$ cat src/rtl/uart_rx_deframer.sv
// Strips 0x7E/0x7D framing and the trailing two's-complement checksum from the RX FIFO byte stream.
// Payload leaves on a valid/ready stream; each closed frame produces one frame_done/frame_err strobe.
//
//  state    | meaning
//  ---------+--------------------------------------------------------------
//  S_HUNT   | discard bytes until a flag is seen
//  S_START  | flag seen, no payload byte yet (len == 0)
//  S_DATA   | inside a frame, at least one byte in hold/len
//  S_ESCAPE | escape prefix consumed, next byte is XORed with 0x20
module uart_rx_deframer #(
   parameter int          MAX_LEN = 255,
   parameter logic [7:0]  FLAG    = 8'h7E,
   parameter logic [7:0]  ESC     = 8'h7D
) (
   input  logic       clk,
   input  logic       reset_n,
   input  logic [7:0] fifo_data,
   input  logic       fifo_empty,
   output logic       fifo_read,
   output logic [7:0] out_data,
   output logic       out_valid,
   input  logic       out_ready,
   output logic       frame_done,
   output logic [1:0] frame_err,
   output logic [7:0] err_count
);

   localparam int                LEN_W    = $clog2(MAX_LEN + 2);
   localparam logic [LEN_W-1:0]  LEN_FULL = LEN_W'(MAX_LEN + 1);

   localparam logic [1:0] ERR_OK       = 2'd0;
   localparam logic [1:0] ERR_CHECKSUM = 2'd1;
   localparam logic [1:0] ERR_OVERFLOW = 2'd2;
   localparam logic [1:0] ERR_ABORT    = 2'd3;

   typedef enum logic [1:0] {
      S_HUNT   = 2'd0,
      S_START  = 2'd1,
      S_DATA   = 2'd2,
      S_ESCAPE = 2'd3
   } state_t;

   state_t           state_q,      state_d;
   logic [7:0]       hold_q,       hold_d;
   logic             hold_valid_q, hold_valid_d;
   logic [7:0]       out_data_q,   out_data_d;
   logic             out_valid_q,  out_valid_d;
   logic [7:0]       sum_q,        sum_d;
   logic [LEN_W-1:0] len_q,        len_d;
   logic             frame_done_q, frame_done_d;
   logic [1:0]       frame_err_q,  frame_err_d;
   logic [7:0]       err_count_q,  err_count_d;

   logic       is_flag;
   logic       is_esc;
   logic       data_ok;
   logic       pop_rule;
   logic [7:0] byte_in;
   logic       done_req;
   logic [1:0] done_code;

   assign is_flag = (fifo_data == FLAG);
   assign is_esc  = (fifo_data == ESC);
   assign byte_in = (state_q == S_ESCAPE) ? (fifo_data ^ 8'h20) : fifo_data;

   // A payload byte may enter hold only if whatever hold displaces has somewhere to go.
   assign data_ok = !hold_valid_q || !out_valid_q || out_ready;

   always_comb begin
      pop_rule = 1'b0;
      case (state_q)
         S_HUNT:   pop_rule = 1'b1;
         S_START,
         S_DATA: begin
            if (is_flag)     pop_rule = !out_valid_q;
            else if (is_esc) pop_rule = 1'b1;
            else             pop_rule = data_ok;
         end
         S_ESCAPE: begin
            if (is_flag) pop_rule = !out_valid_q;
            else         pop_rule = data_ok;
         end
         default:  pop_rule = 1'b0;
      endcase
   end

   assign fifo_read = reset_n && !fifo_empty && pop_rule;

   always_comb begin
      state_d      = state_q;
      hold_d       = hold_q;
      hold_valid_d = hold_valid_q;
      out_data_d   = out_data_q;
      out_valid_d  = out_valid_q && !out_ready;
      sum_d        = sum_q;
      len_d        = len_q;
      frame_done_d = 1'b0;
      frame_err_d  = frame_err_q;
      err_count_d  = err_count_q;
      done_req     = 1'b0;
      done_code    = ERR_OK;

      if (fifo_read) begin
         case (state_q)
            S_HUNT: begin
               if (is_flag) begin
                  state_d      = S_START;
                  hold_valid_d = 1'b0;
                  sum_d        = 8'h00;
                  len_d        = '0;
               end
            end
            default: begin
               if (is_flag) begin
                  if (state_q == S_ESCAPE) begin
                     done_req  = 1'b1;
                     done_code = ERR_ABORT;
                  end else if (state_q == S_DATA) begin
                     done_req = 1'b1;
                     if (len_q == LEN_W'(1))   done_code = ERR_ABORT;
                     else if (sum_q != 8'h00)  done_code = ERR_CHECKSUM;
                     else                      done_code = ERR_OK;
                  end
                  state_d = S_START;
               end else if (is_esc && state_q != S_ESCAPE) begin
                  state_d = S_ESCAPE;
               end else if (len_q == LEN_FULL) begin
                  // Overflow: drop this byte and resynchronise on the next flag.
                  done_req  = 1'b1;
                  done_code = ERR_OVERFLOW;
                  state_d   = S_HUNT;
               end else begin
                  hold_d       = byte_in;
                  hold_valid_d = 1'b1;
                  if (hold_valid_q) begin
                     out_data_d  = hold_q;
                     out_valid_d = 1'b1;
                  end
                  sum_d   = sum_q + byte_in;
                  len_d   = len_q + LEN_W'(1);
                  state_d = S_DATA;
               end
            end
         endcase
      end

      if (done_req) begin
         frame_done_d = 1'b1;
         frame_err_d  = done_code;
         hold_valid_d = 1'b0;
         sum_d        = 8'h00;
         len_d        = '0;
         if (done_code != ERR_OK && err_count_q != 8'hFF)
            err_count_d = err_count_q + 8'd1;
      end
   end

   always_ff @(posedge clk or negedge reset_n) begin
      if (!reset_n) begin
         state_q      <= S_HUNT;
         hold_q       <= 8'h00;
         hold_valid_q <= 1'b0;
         out_data_q   <= 8'h00;
         out_valid_q  <= 1'b0;
         sum_q        <= 8'h00;
         len_q        <= '0;
         frame_done_q <= 1'b0;
         frame_err_q  <= 2'd0;
         err_count_q  <= 8'h00;
      end else begin
         state_q      <= state_d;
         hold_q       <= hold_d;
         hold_valid_q <= hold_valid_d;
         out_data_q   <= out_data_d;
         out_valid_q  <= out_valid_d;
         sum_q        <= sum_d;
         len_q        <= len_d;
         frame_done_q <= frame_done_d;
         frame_err_q  <= frame_err_d;
         err_count_q  <= err_count_d;
      end
   end

   assign out_data   = out_data_q;
   assign out_valid  = out_valid_q;
   assign frame_done = frame_done_q;
   assign frame_err  = frame_err_q;
   assign err_count  = err_count_q;

endmodule

$ cat config.mk
export PLATFORM = asap7
export DESIGN_NAME = uart_rx_deframer
export DESIGN_NICKNAME = d
export VERILOG_FILES = /design/src/rtl/uart_rx_deframer.sv
export SDC_FILE = /design/constraint.sdc
export NUM_CORES = 1
export LEC_CHECK = 0
export ABC_AREA = 0
export BUFFER_PORTS_ARGS = -buffer_cell BUFx2_ASAP7_75t_R
export CAP_MARGIN = 10
export CORE_MARGIN = 1
export CORE_UTILIZATION = 50
export CORNER = WC
export CTS_BUF_LIST = BUFx8_ASAP7_75t_R
export DETAILED_ROUTE_END_ITERATION = 10
export MAX_ROUTING_LAYER = M5
export PLACE_DENSITY = 0.71
export SETUP_SLACK_MARGIN = 50.0
export SYNTH_ARGS = -nofsm -noshare
export SYNTH_HDL_FRONTEND = slang
export SYNTH_SLANG_ARGS = --single-unit
export TNS_END_PERCENT = 20
$ cat constraint.sdc
# times in ps, capacitances in fF
create_clock -name clk -period 1492 [get_ports clk]
set_input_delay 298.4 -clock clk [delete_from_list [all_inputs] [get_ports clk]]
set_output_delay 298.4 -clock clk [all_outputs]
set_load 5 [all_outputs]
$ cat asap7_excerpts/config.mk
# From asap7/config.mk (excerpt)
# The design's config.mk overrides what is set with ?=.
export DONT_USE_CELLS          = *x1p*_ASAP7* *xp*_ASAP7*
export DONT_USE_CELLS          += SDF* ICG*
export PLACE_DENSITY ?= 0.60
export MIN_ROUTING_LAYER       ?= M2
export MIN_CLK_ROUTING_LAYER   ?= M4
export MAX_ROUTING_LAYER       ?= M7
$ cat asap7_excerpts/tech.lef
# From asap7/lef/asap7_tech_1x_201209.lef (excerpt)
LAYER M2
  TYPE ROUTING ;
  DIRECTION HORIZONTAL ;
  WIDTH 0.018 ;
  PITCH 0.045 0.036 ;
END M2
LAYER M3
  TYPE ROUTING ;
  DIRECTION VERTICAL ;
  PITCH 0.036 ;
  WIDTH 0.018 ;
END M3
LAYER M4
  TYPE ROUTING ;
  DIRECTION HORIZONTAL ;
  PITCH 0.048 ;
  WIDTH 0.024 ;
END M4
LAYER M5
  TYPE ROUTING ;
  DIRECTION VERTICAL ;
  PITCH 0.048 ;
  WIDTH 0.024 ;
END M5
LAYER M6
  TYPE ROUTING ;
  DIRECTION HORIZONTAL ;
  PITCH 0.064 ;
  WIDTH 0.032 ;
END M6
LAYER M7
  TYPE ROUTING ;
  DIRECTION VERTICAL ;
  PITCH 0.064 ;
  WIDTH 0.032 ;
  TYPE ROUTING ;
  DIRECTION VERTICAL ;
END M7
# From asap7/lef/asap7sc7p5t_28_R_1x_220121a.lef (excerpt)
SITE asap7sc7p5t
  CLASS CORE ;
  SIZE 0.054 BY 0.270 ;
END asap7sc7p5t
$ cat asap7_excerpts/setRC.tcl
# From asap7/setRC.tcl (excerpt)
# kohm/um and fF/um, for estimates until the routed wires are extracted.
set_layer_rc -layer M2 -resistance 4.62311E-02 -capacitance 1.84542E-01
set_layer_rc -layer M3 -resistance 3.63251E-02 -capacitance 1.53955E-01
set_layer_rc -layer M4 -resistance 2.03083E-02 -capacitance 1.89434E-01
set_layer_rc -layer M5 -resistance 1.93005E-02 -capacitance 1.71593E-01
set_layer_rc -layer M6 -resistance 1.18619E-02 -capacitance 1.76146E-01
set_layer_rc -layer M7 -resistance 1.25311E-02 -capacitance 1.47030E-01
set_wire_rc -signal -resistance 3.23151E-02 -capacitance 1.73323E-01
set_wire_rc -clock -resistance 5.13971E-02 -capacitance 1.44549E-01
$ cat asap7_excerpts/cells.lib
/* Excerpt of the cell library that the flow read, with its values unchanged. It holds, for a
   selection of cell families, the type with the most instances after synthesis of the first run. It
   also covers part of the worst setup path after layout of the first run. Some of that path's arcs
   have their delay table, with only the index points near the path's slews and loads. Of an arc's
   conditions, only those that set its delay on the path are kept. All files have the units and
   conditions of the first. Other cells, attributes and tables are omitted. */
/* asap7/lib/NLDM/asap7sc7p5t_AO_RVT_SS_nldm_211120.lib.gz */
library (asap7sc7p5t_AO_RVT_SS_nldm_211120) {
  delay_model : table_lookup;
  capacitive_load_unit (1,ff);
  leakage_power_unit : "1pW";
  time_unit : "1ps";
  voltage_unit : "1V";
  input_threshold_pct_fall : 50;
  input_threshold_pct_rise : 50;
  nom_temperature : 100;
  nom_voltage : 0.63;
  output_threshold_pct_fall : 50;
  output_threshold_pct_rise : 50;
  slew_lower_threshold_pct_fall : 10;
  slew_lower_threshold_pct_rise : 10;
  slew_upper_threshold_pct_fall : 90;
  slew_upper_threshold_pct_rise : 90;
  operating_conditions (PVT_0P63V_100C) {
    process : 1;
    temperature : 100;
    voltage : 0.63;
  }
  cell (AO21x1_ASAP7_75t_R) {
    area : 0.08748;
    leakage_power () {
      value : 1595.57;
    }
    pin (Y) {
      direction : output;
      function : "(A1 * A2) + (B)";
    }
    pin (A1) {
      direction : input;
      capacitance : 0.514506;
      rise_capacitance : 0.514506;
      fall_capacitance : 0.50706;
    }
    pin (A2) {
      direction : input;
      capacitance : 0.528252;
      rise_capacitance : 0.528014;
      fall_capacitance : 0.528252;
    }
    pin (B) {
      direction : input;
      capacitance : 0.529141;
      rise_capacitance : 0.525341;
      fall_capacitance : 0.529141;
    }
  }
}
/* asap7/lib/NLDM/asap7sc7p5t_INVBUF_RVT_SS_nldm_220122.lib.gz */
library (asap7sc7p5t_INVBUF_RVT_SS_nldm_211120) {
  lu_table_template (delay_template_7x7_x1) {
    variable_1 : input_net_transition;
    variable_2 : total_output_net_capacitance;
  }
  cell (BUFx2_ASAP7_75t_R) {
    area : 0.0729;
    pin (Y) {
      direction : output;
      function : "A";
      timing () {
        related_pin : "A";
        timing_sense : positive_unate;
        timing_type : combinational;
        cell_rise (delay_template_7x7_x1) {
          index_1 ("5, 10");
          index_2 ("2.88, 5.76, 11.52");
          values ( \
            "29.7048, 39.3654, 58.0474", \
            "31.6256, 41.1868, 59.9505" \
          );
        }
        cell_fall (delay_template_7x7_x1) {
          index_1 ("80, 160");
          index_2 ("1.44, 2.88, 5.76");
          values ( \
            "51.0861, 56.051, 64.2226", \
            "65.5947, 71.0918, 79.6918" \
          );
        }
      }
    }
    pin (A) {
      direction : input;
      capacitance : 0.5065;
      rise_capacitance : 0.5065;
      fall_capacitance : 0.506375;
    }
  }
  cell (INVx1_ASAP7_75t_R) {
    area : 0.04374;
    leakage_power () {
      value : 707.158;
    }
    pin (Y) {
      direction : output;
      function : "!A";
      timing () {
        related_pin : "A";
        timing_sense : negative_unate;
        timing_type : combinational;
        cell_fall (delay_template_7x7_x1) {
          index_1 ("10, 20, 40");
          index_2 ("1.44, 2.88");
          values ( \
            "13.475, 20.5114", \
            "17.2632, 24.2587", \
            "23.5335, 31.9242" \
          );
        }
      }
    }
    pin (A) {
      direction : input;
      capacitance : 0.578766;
      rise_capacitance : 0.578766;
      fall_capacitance : 0.578112;
    }
  }
}
/* asap7/lib/NLDM/asap7sc7p5t_OA_RVT_SS_nldm_211120.lib.gz */
library (asap7sc7p5t_OA_RVT_SS_nldm_211120) {
  lu_table_template (delay_template_7x7_x1) {
    variable_1 : input_net_transition;
    variable_2 : total_output_net_capacitance;
  }
  cell (OA211x2_ASAP7_75t_R) {
    area : 0.11664;
    pin (Y) {
      direction : output;
      function : "(A1 * B * C) + (A2 * B * C)";
      timing () {
        related_pin : "B";
        timing_sense : positive_unate;
        timing_type : combinational;
        when : "(A1 * !A2 * C)";
        cell_fall (delay_template_7x7_x1) {
          index_1 ("5, 10, 20");
          index_2 ("11.52, 23.04");
          values ( \
            "85.4971, 114.969", \
            "87.2095, 116.692", \
            "90.4312, 119.921" \
          );
        }
      }
    }
    pin (A1) {
      direction : input;
      capacitance : 0.452518;
      rise_capacitance : 0.450054;
      fall_capacitance : 0.452518;
    }
    pin (A2) {
      direction : input;
      capacitance : 0.481403;
      rise_capacitance : 0.481403;
      fall_capacitance : 0.480953;
    }
    pin (B) {
      direction : input;
      capacitance : 0.364942;
      rise_capacitance : 0.364942;
      fall_capacitance : 0.359935;
    }
    pin (C) {
      direction : input;
      capacitance : 0.375156;
      rise_capacitance : 0.375156;
      fall_capacitance : 0.368269;
    }
  }
  cell (OA21x2_ASAP7_75t_R) {
    area : 0.10206;
    leakage_power () {
      value : 2495.68;
    }
    pin (Y) {
      direction : output;
      function : "(A1 * B) + (A2 * B)";
    }
    pin (A1) {
      direction : input;
      capacitance : 0.513005;
      rise_capacitance : 0.508331;
      fall_capacitance : 0.513005;
    }
    pin (A2) {
      direction : input;
      capacitance : 0.542924;
      rise_capacitance : 0.542924;
      fall_capacitance : 0.542145;
    }
    pin (B) {
      direction : input;
      capacitance : 0.531608;
      rise_capacitance : 0.531608;
      fall_capacitance : 0.525547;
    }
  }
}
/* asap7/lib/NLDM/asap7sc7p5t_SEQ_RVT_SS_nldm_220123.lib */
library (asap7sc7p5t_SEQ_RVT_SS_nldm_220123) {
  cell (DFFASRHQNx1_ASAP7_75t_R) {
    area : 0.37908;
    leakage_power () {
      value : 4004.39;
    }
    pin (QN) {
      direction : output;
      function : "IQN";
    }
    pin (CLK) {
      direction : input;
      capacitance : 0.433982;
      rise_capacitance : 0.433982;
      fall_capacitance : 0.433396;
    }
    pin (D) {
      direction : input;
      capacitance : 0.527811;
      rise_capacitance : 0.527811;
      fall_capacitance : 0.521693;
    }
    pin (RESETN) {
      direction : input;
      capacitance : 0.704025;
      rise_capacitance : 0.704025;
      fall_capacitance : 0.701066;
    }
    pin (SETN) {
      direction : input;
      capacitance : 1.02641;
      rise_capacitance : 1.02641;
      fall_capacitance : 1.0259;
    }
    ff (IQN,IQNN) {
      clear : "!SETN";
      clocked_on : "CLK";
      next_state : "!D";
      preset : "!RESETN";
    }
  }
}
/* asap7/lib/NLDM/asap7sc7p5t_SIMPLE_RVT_SS_nldm_211120.lib.gz */
library (asap7sc7p5t_SIMPLE_RVT_SS_nldm_211120) {
  lu_table_template (delay_template_7x7_x1) {
    variable_1 : input_net_transition;
    variable_2 : total_output_net_capacitance;
  }
  cell (NAND2x1_ASAP7_75t_R) {
    area : 0.08748;
    leakage_power () {
      value : 1019.9;
    }
    pin (Y) {
      direction : output;
      function : "(!A) + (!B)";
    }
    pin (A) {
      direction : input;
      capacitance : 0.924899;
      rise_capacitance : 0.924899;
      fall_capacitance : 0.89242;
    }
    pin (B) {
      direction : input;
      capacitance : 0.924444;
      rise_capacitance : 0.924352;
      fall_capacitance : 0.924444;
    }
  }
  cell (OR4x1_ASAP7_75t_R) {
    area : 0.10206;
    pin (Y) {
      direction : output;
      function : "(A) + (B) + (C) + (D)";
      timing () {
        related_pin : "B";
        timing_sense : positive_unate;
        timing_type : combinational;
        cell_fall (delay_template_7x7_x1) {
          index_1 ("40, 80");
          index_2 ("0.72, 1.44, 2.88");
          values ( \
            "60.2463, 66.5584, 76.6712", \
            "68.0551, 74.5163, 84.7357" \
          );
        }
      }
    }
    pin (A) {
      direction : input;
      capacitance : 0.553988;
      rise_capacitance : 0.553988;
      fall_capacitance : 0.55117;
    }
    pin (B) {
      direction : input;
      capacitance : 0.50988;
      rise_capacitance : 0.503481;
      fall_capacitance : 0.50988;
    }
    pin (C) {
      direction : input;
      capacitance : 0.505853;
      rise_capacitance : 0.497947;
      fall_capacitance : 0.505853;
    }
    pin (D) {
      direction : input;
      capacitance : 0.524946;
      rise_capacitance : 0.515291;
      fall_capacitance : 0.524946;
    }
  }
}
# The excerpt's cells in the synthesized netlist of the first run
# synth_cell_usage
lib_cell	n	area_um2
INVx1	52	2.274
DFFASRHQNx1	48	18.196
AO21x1	31	2.712
NAND2x1	20	1.750
OA21x2	18	1.837
OR4x1	7	0.714
BUFx2	7	0.510
OA211x2	2	0.233
types not in the excerpt (32)	115	13.180
all cells	300	41.407

# Slew, load and delay along the final worst setup path of the first run
# Extracted parasitics: loads include the wires, and delays are computed at the effective capacitance, not at the whole load.
# layout_launch
path_kind	input-to-output
input_arrival_ps	298.4
# layout_arcs
lib_cell	arc	edge_in_out	input_wire_delay_ps	in_slew_ps	fanout	load_cap_fF	cell_delay_ps	t_out_ps
BUFx2	A->Y	rise->rise	0.1	0.2	4	3.51	29.8	328.3
INVx1	A->Y	rise->fall	0.4	31.7	2	1.64	21.9	350.6
OR5x1	C->Y	fall->fall	0.1	24.1	5	3.78	94.5	445.2
OR4x1	B->Y	fall->fall	0.3	59.8	1	0.44	61.6	507.1
OA211x2	B->Y	fall->fall	0.0	19.7	19	16.12	100.7	607.8
BUFx2	A->Y	fall->fall	3.0	101.6	1	5.28	66.6	677.5
# layout_path_end
t_arrival_ps	678.2
required_ps	1193.6
setup_slack_ps	515.4

==> results of run 1 <==
-- metal layers --
| layer | up-vias | global-route usage (%) | share of wire (%) | routed length, um |
|---|---|---|---|---|
| M5 | 0 | 1.88 | 2.9 | 22 |
| M2 | 1555 | 18.4 | 38 | 294 |
| M6 | 0 | - | 0 | 0 |
| M7 | - | - | 0 | 0 |
| M1 | 1076 | - | - | - |
| M4 | 25 | 2.76 | 10 | 79 |
| M3 | 156 | 16.1 | 48 | 372 |
-- where the power goes --
part	leakage (nW)	total [W]	switching [W]	internal (W)
sequential	119	0.0000471	0.00000749	0.0000395
combinational	294	0.0000456	0.0000242	0.0000211
clock	17.6	0.0000185	0.00000935	0.00000917
total	431	0.000111	0.0000410	0.0000698
-- stage by stage --
stage / util, % / total power [W]
finish: 58.3 / 0.000111
global route: 58.3 / 0.000116
CTS: 58.3 / 0.000112
detailed placement: 57.1 / 0.0000933
global placement: 57.1 / 0.0000928
floorplan: - / 0.0000877
-- area by class of cell --
class,count,area [um^2]
Timing Repair Buffer,33,2.41
Tie cell,48,2.10
Clock inverter,1,0.0729
Tap cell,66,1.92
Sequential cell,48,18.2
Fill cell,466,33.7
Clock buffer,5,0.875
Multi-Input combinational cell,183,19.1
Inverter,54,2.39
-- kinds of logic (layout without fill, tap and decap cells) --
group	count (synthesis)	in the layout	share of synthesized area, %
flip-flops	48	48	43.9
AO/OA/AOI/OAI	77	77	19.3
other	1	48	0.106
XOR/XNOR	8	8	3.24
adder cells (fa/ha/maj)	7	7	2.92
buffers and inverters	68	93	9.75
AND/OR/NAND/NOR	91	91	20.7
-- flip-flops by register name, indices dropped and copies added (netlist names) --
name          count
hold_valid_q      1
out_data          8
state_q           2
sum_q             8
err_count         8
len_q             9
hold_q            8
frame_err         2
frame_done        1
out_valid         1
-- worst min-delay path by stage --
stage	endpoint	slack, ps	start	depth (start not counted)
3_5_place_dp	hold_valid_q	90	hold_valid_q	1
6_report	hold_q[5]	90	hold_q[5]	1
4_1_cts	hold_valid_q	91	hold_valid_q	1
5_1_grt	err_count[4]	95	err_count[4]	1
2_1_floorplan	hold_valid_q	85	hold_valid_q	1
3_3_place_gp	hold_q[5]	88	hold_q[5]	1
-- cells in the final DEF (no fill, tap or decap), drive strengths merged, types with 3 or more instances in the layout --
cell type | netlist | final
NOR2 | 15 | 15
NAND2 | 21 | 21
MAJ | 3 | 3
AND3 | 14 | 14
FA | 4 | 4
AO21 | 31 | 31
INV | 54 | 55
AO32 | 7 | 7
OR2 | 6 | 6
AND4 | 8 | 8
DFFASRHQN | 48 | 48
AOI21 | 6 | 6
AND2 | 10 | 10
OR3 | 6 | 6
OR4 | 7 | 7
OAI21 | 7 | 7
TIEHI | 1 | 48
OA21 | 18 | 18
XNOR2 | 7 | 7
BUF | 14 | 38
-- critical path, cell delays in order --
cell,delay [ps]
BUFx2,30
INVx1,22
OR5x1,94
OR4x1,62
OA211x2,101
BUFx2,67
==> results.md, run 1 <==
* Register area share after synthesis at 43.9%
* Setup ws final at 515 ps
* Non-filler instance count after layout at 438
* Ant. Diodes at 0
* GRT Overall Usage at 10.4%
* Drt drc at 0
* Post-cts sizing count at 0
* Fin. Hold Viols at 0
* Top FF cell, synth: DFFASRHQNx1
* Worst-path clk slew at 26 ps
* Reg2Reg Depth at 13
* I/O Pins at 33
* Mean routed wirelength per cell at 1.75 um
* Worst R2R Start: sum_q[0]
* Router iterations before antenna repair at 2
* Crit-path max FO at 19
* Crit path from: fifo_data[2]
* DIE WIDTH at 11.1 um
* CTS tree: built
* Max clock buf depth at 2
* Required time of the critical path at 1194 ps
* GR Overflow Total at 0
* Post-Syn Area at 41.4 um^2
* Die Area at 123 um^2
* Hpwl dp at 591 um
* Largest area contributor in the netlist: DFFASRHQNx1
* Critical Path AT at 678 ps
* Die Span Y at 11.1 um
* Highest clock rate at 1.02 GHz
* Final Net Count at 389
* CP startpoint kind: input pin
* Synth top area share at 43.9%
* Asr flop ratio synth at 100%
* Syn avg cell area at 0.138 um^2
* # rows at 33
* Clock sinks at 48
* Largest net degree at the start of global routing at 30
* First-pass GRT wire length at 1250 um
* Peak supply drop at 0.000631 V
* Unrepaired setup endpoints after global routing: false
* Total setup buffers inserted after CTS at 0
* Setup TNS at 0 ps
* Final period util at 65.5%
* Max cap viols at 0
* Main area contributors after synthesis: DFFASRHQNx1, AO21x1, INVx1
* RD Place Congestion at 0.624
* CP Capture Type: output port
* DP Area at 46.1 um^2
* Most frequent cell after synthesis: INVx1
* Max Transition Viols Final at 0
* PortBufs at 32
* Shortest period the worst path allows at 977 ps
* Syn. warnings at 1
* Worst-Skew Late Latency at 70 ps
* Finish-stage setup viols at 0
* Layout Area Growth over Synthesis at 13.7%
* Initial DRC count at 75
* Slew @ Worst Pin at 221 ps
* CTS root buf: BUFx8
* Worst min path class: reg2reg
* Synth Instances at 300
* DP Worst Slack at 517 ps
* Via density at 6.42
* Core Area at 80.8 um^2
* Routed WL at 768 um
* Share of layout cells above drive strength 1 at 23.9%
* Final Skew at 4.20 ps
* Initial Util at 51.2%
* Placed cells at 432
* Via count at 2812
* CP Capture Point: fifo_read
* Vias in the first global route at 2611
* Hold_ws at 90.3 ps
* Synthesized flop and latch total at 48
* Power Dens Cells at 2360 nW/um^2
* CTS Hold Buffers Added at 0
* Outcome: finished, final reports clean
* Post-route cell area at 47.1 um^2
* Level count of the clock H-tree at 2
* R2R Path End: sum_q[6]
* CTS buffer count at 5
* Antenna Violating Nets Remaining at 0
* WS Path Type: in2out
* Leakage Power at 431 nW
* Max-slew headroom at 31.1%
* Post-synth top cells: INVx1, DFFASRHQNx1, AO21x1
* Number of distinct library cells after synthesis at 40
* R2R setup slack at 862 ps
No activity file was read; power rests on OpenSTA's default activity.
==> run 2: changes to the inputs <==
- ABC_AREA: 0 -> 1
- PLACE_DENSITY: 0.71 -> 0.73
- clock period: 1492 -> 810 ps (I/O delays scaled with it)
==> results.md, run 2 <==
* Outcome: finished, final reports clean
* Max-slew headroom at 30.2% (-0.86 points)
* Shortest period the worst path allows at 663 ps
* Core Area at 96.1 um^2 (+19%)
* DR WL M3 at 401 um (+7.8%)
* Die Span Y at 11.9 um (+7.6%)
* PortBufs at 32 (unchanged)
* Final period util at 81.8%
* Max cap viols at 0 (unchanged)
* CP startpoint kind: flip-flop
* GRT Overall Usage at 9.54% (-0.90 points)
* Worst-Skew Late Latency at 71 ps (about the same)
* DIE WIDTH at 11.9 um (+7.6%)
* CP Capture Type: output port
* Max clock buf depth at 2 (unchanged)
* Total setup buffers inserted after CTS at 0 (unchanged)
* Antenna Violating Nets Remaining at 0 (unchanged)
* GR Overflow Total at 0 (unchanged)
* Synth top area share at 36.8% (-7.1 points)
* Main area contributors after synthesis: DFFASRHQNx1, OAI21x1, NAND2x1
* CTS root buf: BUFx8
* Largest register FFs at 9 (unchanged)
* Initial Util at 51.4% (+0.22 points)
* Final Skew at 4.66 ps (+0.460 ps)
* Asr flop ratio synth at 100% (unchanged)
* Die Area at 143 um^2 (+16%)
* Adder-Cell Fraction of Synth Area at 1.65% (-1.3 points)
* Worst min path class: reg2reg
* Clock sinks at 48 (unchanged)
* Post-cts sizing count at 0 (unchanged)
* Routed WL at 784 um (+2.1%)
* Fraction of the mapped netlist area in simple logic gates at 28.4% (+7.7 points)
* Syn. warnings at 1 (unchanged)
* Top reg by flops: len_q
* Setup TNS at 0 ps (unchanged)
* Highest clock rate at 1.51 GHz
* Ant. Diodes at 0 (unchanged)
* Unrepaired setup endpoints after global routing: false
* Register area share after synthesis at 36.8% (-7.1 points)
* Xor/xnor cell area share of the yosys netlist at 6.17% (+2.9 points)
* Share of layout cells above drive strength 1 at 29.7% (+5.8 points)
* Number of distinct library cells after synthesis at 33 (-18%)
* Top FF cell, synth: DFFASRHQNx1
* Crit-path max FO at 9 (-10)
* Leakage Power at 520 nW (+21%)
* Worst-path clk slew at 29 ps (+2 ps)
* M4 WL at 54 um (-32%)
* I/O Pins at 33 (unchanged)
* Area fraction in compound gates after synthesis at 19.2% (-0.15 points)
* WL M2 at 308 um (+4.8%)
* Setup ws final at 147 ps (-368 ps)
* # rows at 36 (+9.1%)
* Largest area contributor in the netlist: DFFASRHQNx1
* Slew @ Worst Pin at 223 ps (+2.76 ps)
* Most common cell after layout, fill and taps aside: INVx1
* Most frequent cell after synthesis: INVx1
* Post-layout util at 59.1% (+0.80 points)
* Layout Area Growth over Synthesis at 14.8%
* Via count at 3044 (+8.3%)
* Router iterations before antenna repair at 3 (+1)
* CTS Hold Buffers Added at 0 (unchanged)
* Via density at 5.93 (-7.6%)
* Drt drc at 0 (unchanged)
* Largest family of logic cells by synthesized area: simple AND/OR/NAND/NOR gates
* Vias in the first global route at 2962 (+13%)
* Peak supply drop at 0.00209 V (+230%)
* First-pass GRT wire length at 1360 um (+8.6%)
* Synth Instances at 356 (+19%)
* Fin. Hold Viols at 0 (unchanged)
* Most frequent cells in the layout: INVx1, OAI21x1, NAND2x1, DFFASRHQNx1, TIEHIx1
* Hpwl dp at 602 um (+1.9%)
* Critical Path AT at 501 ps (-177 ps)
* Required time of the critical path at 648 ps (-546 ps)
* Final Net Count at 456 (+17%)
* Post-synth top cells: INVx1, OAI21x1, DFFASRHQNx1, NAND2x1, NOR2x1
* Mean routed wirelength per cell at 1.53 um (-13%)
* Max Transition Viols Final at 0 (unchanged)
* Largest net degree at the start of global routing at 49 (+63%)
* DP Worst Slack at 111 ps (-406 ps)
* Finish-stage setup viols at 0 (unchanged)
* Power Dens Cells at 4720 nW/um^2 (+100%)
* Level count of the clock H-tree at 2 (unchanged)
* RD Place Congestion at 0.613 (-1.8%)
* WS Path Type: reg2out
* Initial DRC count at 43 (-43%)
* Post-Syn Area at 49.4 um^2 (+19%)
* CTS buffer count at 5 (unchanged)
* CTS tree: built
* Syn avg cell area at 0.139 um^2 (+0.56%)
* Synthesized flop and latch total at 48 (unchanged)
## run 2: final cells by class
cell class              instances  area, um^2
clock buffers                   5       0.875
clock inverters                 3       0.467
fillers                       543        39.3
inverters                      60        2.76
multi-input cells             238        27.4
flip-flops and latches         48        18.2
well taps                      72        2.10
tie cells                      48        2.10
repair buffers                 39        2.86
## run 2: cells by family (layout without fill, tap and decap cells)
| family | Yosys count | in the layout |
|---|---|---|
| and+or+nand+nor | 133 | 133 |
| AOI/OAI and AO/OA | 82 | 82 |
| buffers and inverters | 69 | 107 |
| DFF | 48 | 48 |
| xor gates and xnor gates | 19 | 19 |
| adders and majority gates | 4 | 4 |
| other | 1 | 48 |
## run 2: layer usage
metal  track usage (%)  vias to the layer above  part of all wire (%)
M1                   -                     1210                     -
M2                17.3                     1692                    39
M3                15.1                      116                    51
M4                1.47                       26                   6.9
M5                1.70                        0                   2.6
M6                   -                        0                     0
M7                   -                        -                     0
## run 2: power by group
group | internal, W | leakage, nW | switching [W]
clock network | 0.0000181 | 20.5 | 0.0000200
logic | 0.0000567 | 391 | 0.0000840
registers | 0.0000725 | 109 | 0.0000159
## run 2: path summary, 6_finish.rpt
check                           start           end  slack [ps]  depth (start not counted)
min in group asynchronous     reset_n      sum_q[3]         157                          2
setup / recovery           state_q[0]     fifo_read         147                          7
hold / removal              hold_q[5]   out_data[5]          81                          1
max in group asynchronous     reset_n  err_count[4]         596                          2
setup reg to reg           state_q[0]      len_q[5]         168                         10
hold reg to reg             hold_q[5]   out_data[5]          81                          1
## run 2: critical path: stages (launching register included)
cell         delay, ps
DFFASRHQNx1        134
NOR2x2              48
INVx2               26
NAND3x2             18
NOR2x2              26
OAI21x1             20
AOI21x1             78
BUFx2               75
## run 2: stage by stage
step | total power (W) | instance area [um^2] | std cells | hold slack (ps)
finish | 0.000268 | 56.7 | 513 | 80.6
global route | 0.000279 | 56.7 | 513 | 85.0
CTS | 0.000270 | 56.7 | 513 | 82.7
global placement | 0.000230 | 55.4 | 505 | 82.6
detailed placement | 0.000231 | 55.4 | 505 | 83.0
floorplan | 0.000214 | 51.5 | 403 | 79.1
==> run 3: changes to the inputs <==
- PLACE_DENSITY: 0.73 -> 0.71
- clock period: 810 -> 625 ps (I/O delays scaled with it)
==> results.md, run 3 (synthesis gave the netlist of run 2 again) <==
* Buf/Inv on CP at 4 (+2)
* Max clock buf depth at 2 (unchanged)
* Highest clock rate at 1.76 GHz
* Share of layout cells above drive strength 1 at 32.8% (+3.1 points)
* Fin. Hold Viols at 0 (unchanged)
* Crit path from: sum_q[0]
* Core Area at 96.1 um^2 (unchanged)
* R2R setup slack at 58 ps (-110 ps)
* Shortest period the worst path allows at 567 ps
* RD Place Congestion at 0.615 (+0.38%)
* CP Depth at 16 (+9)
* CTS root buf: BUFx8
* Worst-Skew Late Latency at 71 ps (about the same)
* Most common cell after layout, fill and taps aside: INVx1
* Final Skew at 4.68 ps (+0.0249 ps)
* Post-layout util at 60.6% (+1.5 points)
* Via count at 3083 (+1.3%)
* Crit-path max FO at 3 (-6)
* Setup TNS at 0 ps (unchanged)
* Peak supply drop at 0.00292 V (+40%)
* Critical Path AT at 633 ps (+132 ps)
* Via density at 5.83 (-1.8%)
* Critical Path Most Common Cell: OAI21x1
* Most frequent cells in the layout: INVx1, OAI21x1, DFFASRHQNx1, TIEHIx1
* Vias in the first global route at 3050 (+3.0%)
* CP startpoint kind: flip-flop
* Finish-stage setup viols at 0 (unchanged)
* Largest net degree at the start of global routing at 49 (unchanged)
* Initial Util at 51.4% (unchanged)
* Die Area at 143 um^2 (unchanged)
* Layout filler cell count at 514 (-5.3%)
* Antenna Violating Nets Remaining at 0 (unchanged)
* CP max stage delay at 103 ps (-31 ps)
* Die Span Y at 11.9 um (unchanged)
* CP Capture Type: flip-flop
* Layout Area Growth over Synthesis at 17.8%
* PortBufs at 32 (unchanged)
* CTS buffer count at 5 (unchanged)
* CP top delay family: compound AO/OA/AOI/OAI gates
* Area taken by flip-flops and latches at 18.2 um^2 (unchanged)
* Required time of the critical path at 691 ps (+43 ps)
* Max cap viols at 0 (unchanged)
* R2R Path End: sum_q[7]
* GRT Overall Usage at 9.71% (+0.17 points)
* Unrepaired setup endpoints after global routing: true
* Slew @ Worst Pin at 231 ps (+7.49 ps)
* Top reg by flops: len_q
* Mean routed wirelength per cell at 1.51 um (-1.2%)
* Max-slew headroom at 27.8% (-2.3 points)
* CTS Hold Buffers Added at 0 (unchanged)
* Max Transition Viols Final at 0 (unchanged)
* Area of the multi-input gates at 27.4 um^2 (+0.21%)
* Reg2Reg Depth at 16 (+6)
* WS Path Type: reg2reg
* Worst-path clk slew at 30 ps (about the same)
* Slowest cell on crit path: DFFASRHQNx1
* DIE WIDTH at 11.9 um (unchanged)
* Initial DRC count at 55 (+28%)
* CP Capture Point: sum_q[7]
* Worst R2R Start: sum_q[0]
* Hpwl dp at 612 um (+1.6%)
* Power Dens Cells at 6110 nW/um^2 (+29%)
* I/O Pins at 33 (unchanged)
* Largest register FFs at 9 (unchanged)
* CTS tree: built
* First-pass GRT wire length at 1370 um (+1.1%)
* Non-filler instance count after layout at 529 (+3.1%)
* Final period util at 90.7%
* Clock sinks at 48 (unchanged)
* # rows at 36 (unchanged)
* Routed WL at 799 um (+1.9%)
* CP Cell Sequence: INVx2 > NAND2x2 > FAx1 > OA22x2 > AOI22x1 > FAx1 > INVx1 > BUFx3 > OAI21x1 > INVx1 > OAI21x1 > AOI21x1 > OAI21x1 > AOI21x1 > AOI211x1 > NOR2x1
* Router iterations before antenna repair at 3 (unchanged)
* GR Overflow Total at 0 (unchanged)
* Ant. Diodes at 0 (unchanged)
* Leakage Power at 549 nW (+5.6%)
* Final Net Count at 472 (+3.5%)
* Drt drc at 0 (unchanged)
* Outcome: finished, final reports clean
* Placed cells at 512 (+1.4%)
* Worst min path class: in2reg
* Level count of the clock H-tree at 2 (unchanged)
-- run 3: metal layers --
| layer | global-route usage, % | vias to the layer above | wire length [um] | part of all wire [%] |
|---|---|---|---|---|
| M7 | - | - | 0 | 0 |
| M4 | 1.75 | 24 | 48 | 6.0 |
| M3 | 16.2 | 104 | 418 | 52 |
| M5 | 1.70 | 0 | 22 | 2.8 |
| M6 | - | 0 | 0 | 0 |
| M2 | 16.5 | 1713 | 311 | 39 |
| M1 | - | 1242 | - | - |
-- run 3: where the power goes --
group          internal (W)   total, W  switching, W
registers         0.0000940   0.000113     0.0000192
logic             0.0000799   0.000193      0.000113
clock network     0.0000234  0.0000494     0.0000260
total              0.000197   0.000356      0.000158
-- run 3: layout make-up --
cell class                      count  share of cell area, %
Clock buffer                        5                   1.50
Clock inverter                      3                  0.802
Inverter                           60                   4.78
Multi-Input combinational cell    238                   47.1
Sequential cell                    48                   31.3
Tap cell                           72                   3.61
Tie cell                           48                   3.61
Timing Repair Buffer               55                   7.29
-- run 3: worst min path at each step --
| stage | endpoint | cells past startpoint | slack, ps | startpoint |
|---|---|---|---|---|
| floorplan | out_data[5] | 1 | 79 | hold_q[5] |
| global placement | out_data[5] | 1 | 84 | hold_q[5] |
| detailed placement | out_data[7] | 1 | 85 | hold_q[7] |
| CTS | out_valid | 2 | 69 | out_ready |
| global route | out_valid | 2 | 69 | out_ready |
| finish | out_valid | 2 | 70 | out_ready |
-- run 3: timing repair --
action	4_1_cts	5_1_grt
gates resized for setup	3	1
setup buffers	8	1
endpoints found under the setup margin	11	12
pin swaps	7	6
-- run 3: through the flow --
step	power [W]	cell area (um^2)	hold WS, ps	worst slack (ps)
6_report	0.000356	58.2	69.6	58.0
5_1_grt	0.000370	58.2	68.8	32.9
4_1_cts	0.000357	58.1	69.4	45.1
3_5_place_dp	0.000302	56.0	84.8	8.48
3_3_place_gp	0.000300	56.0	83.7	15.5
2_1_floorplan	0.000277	51.5	79.1	37.6
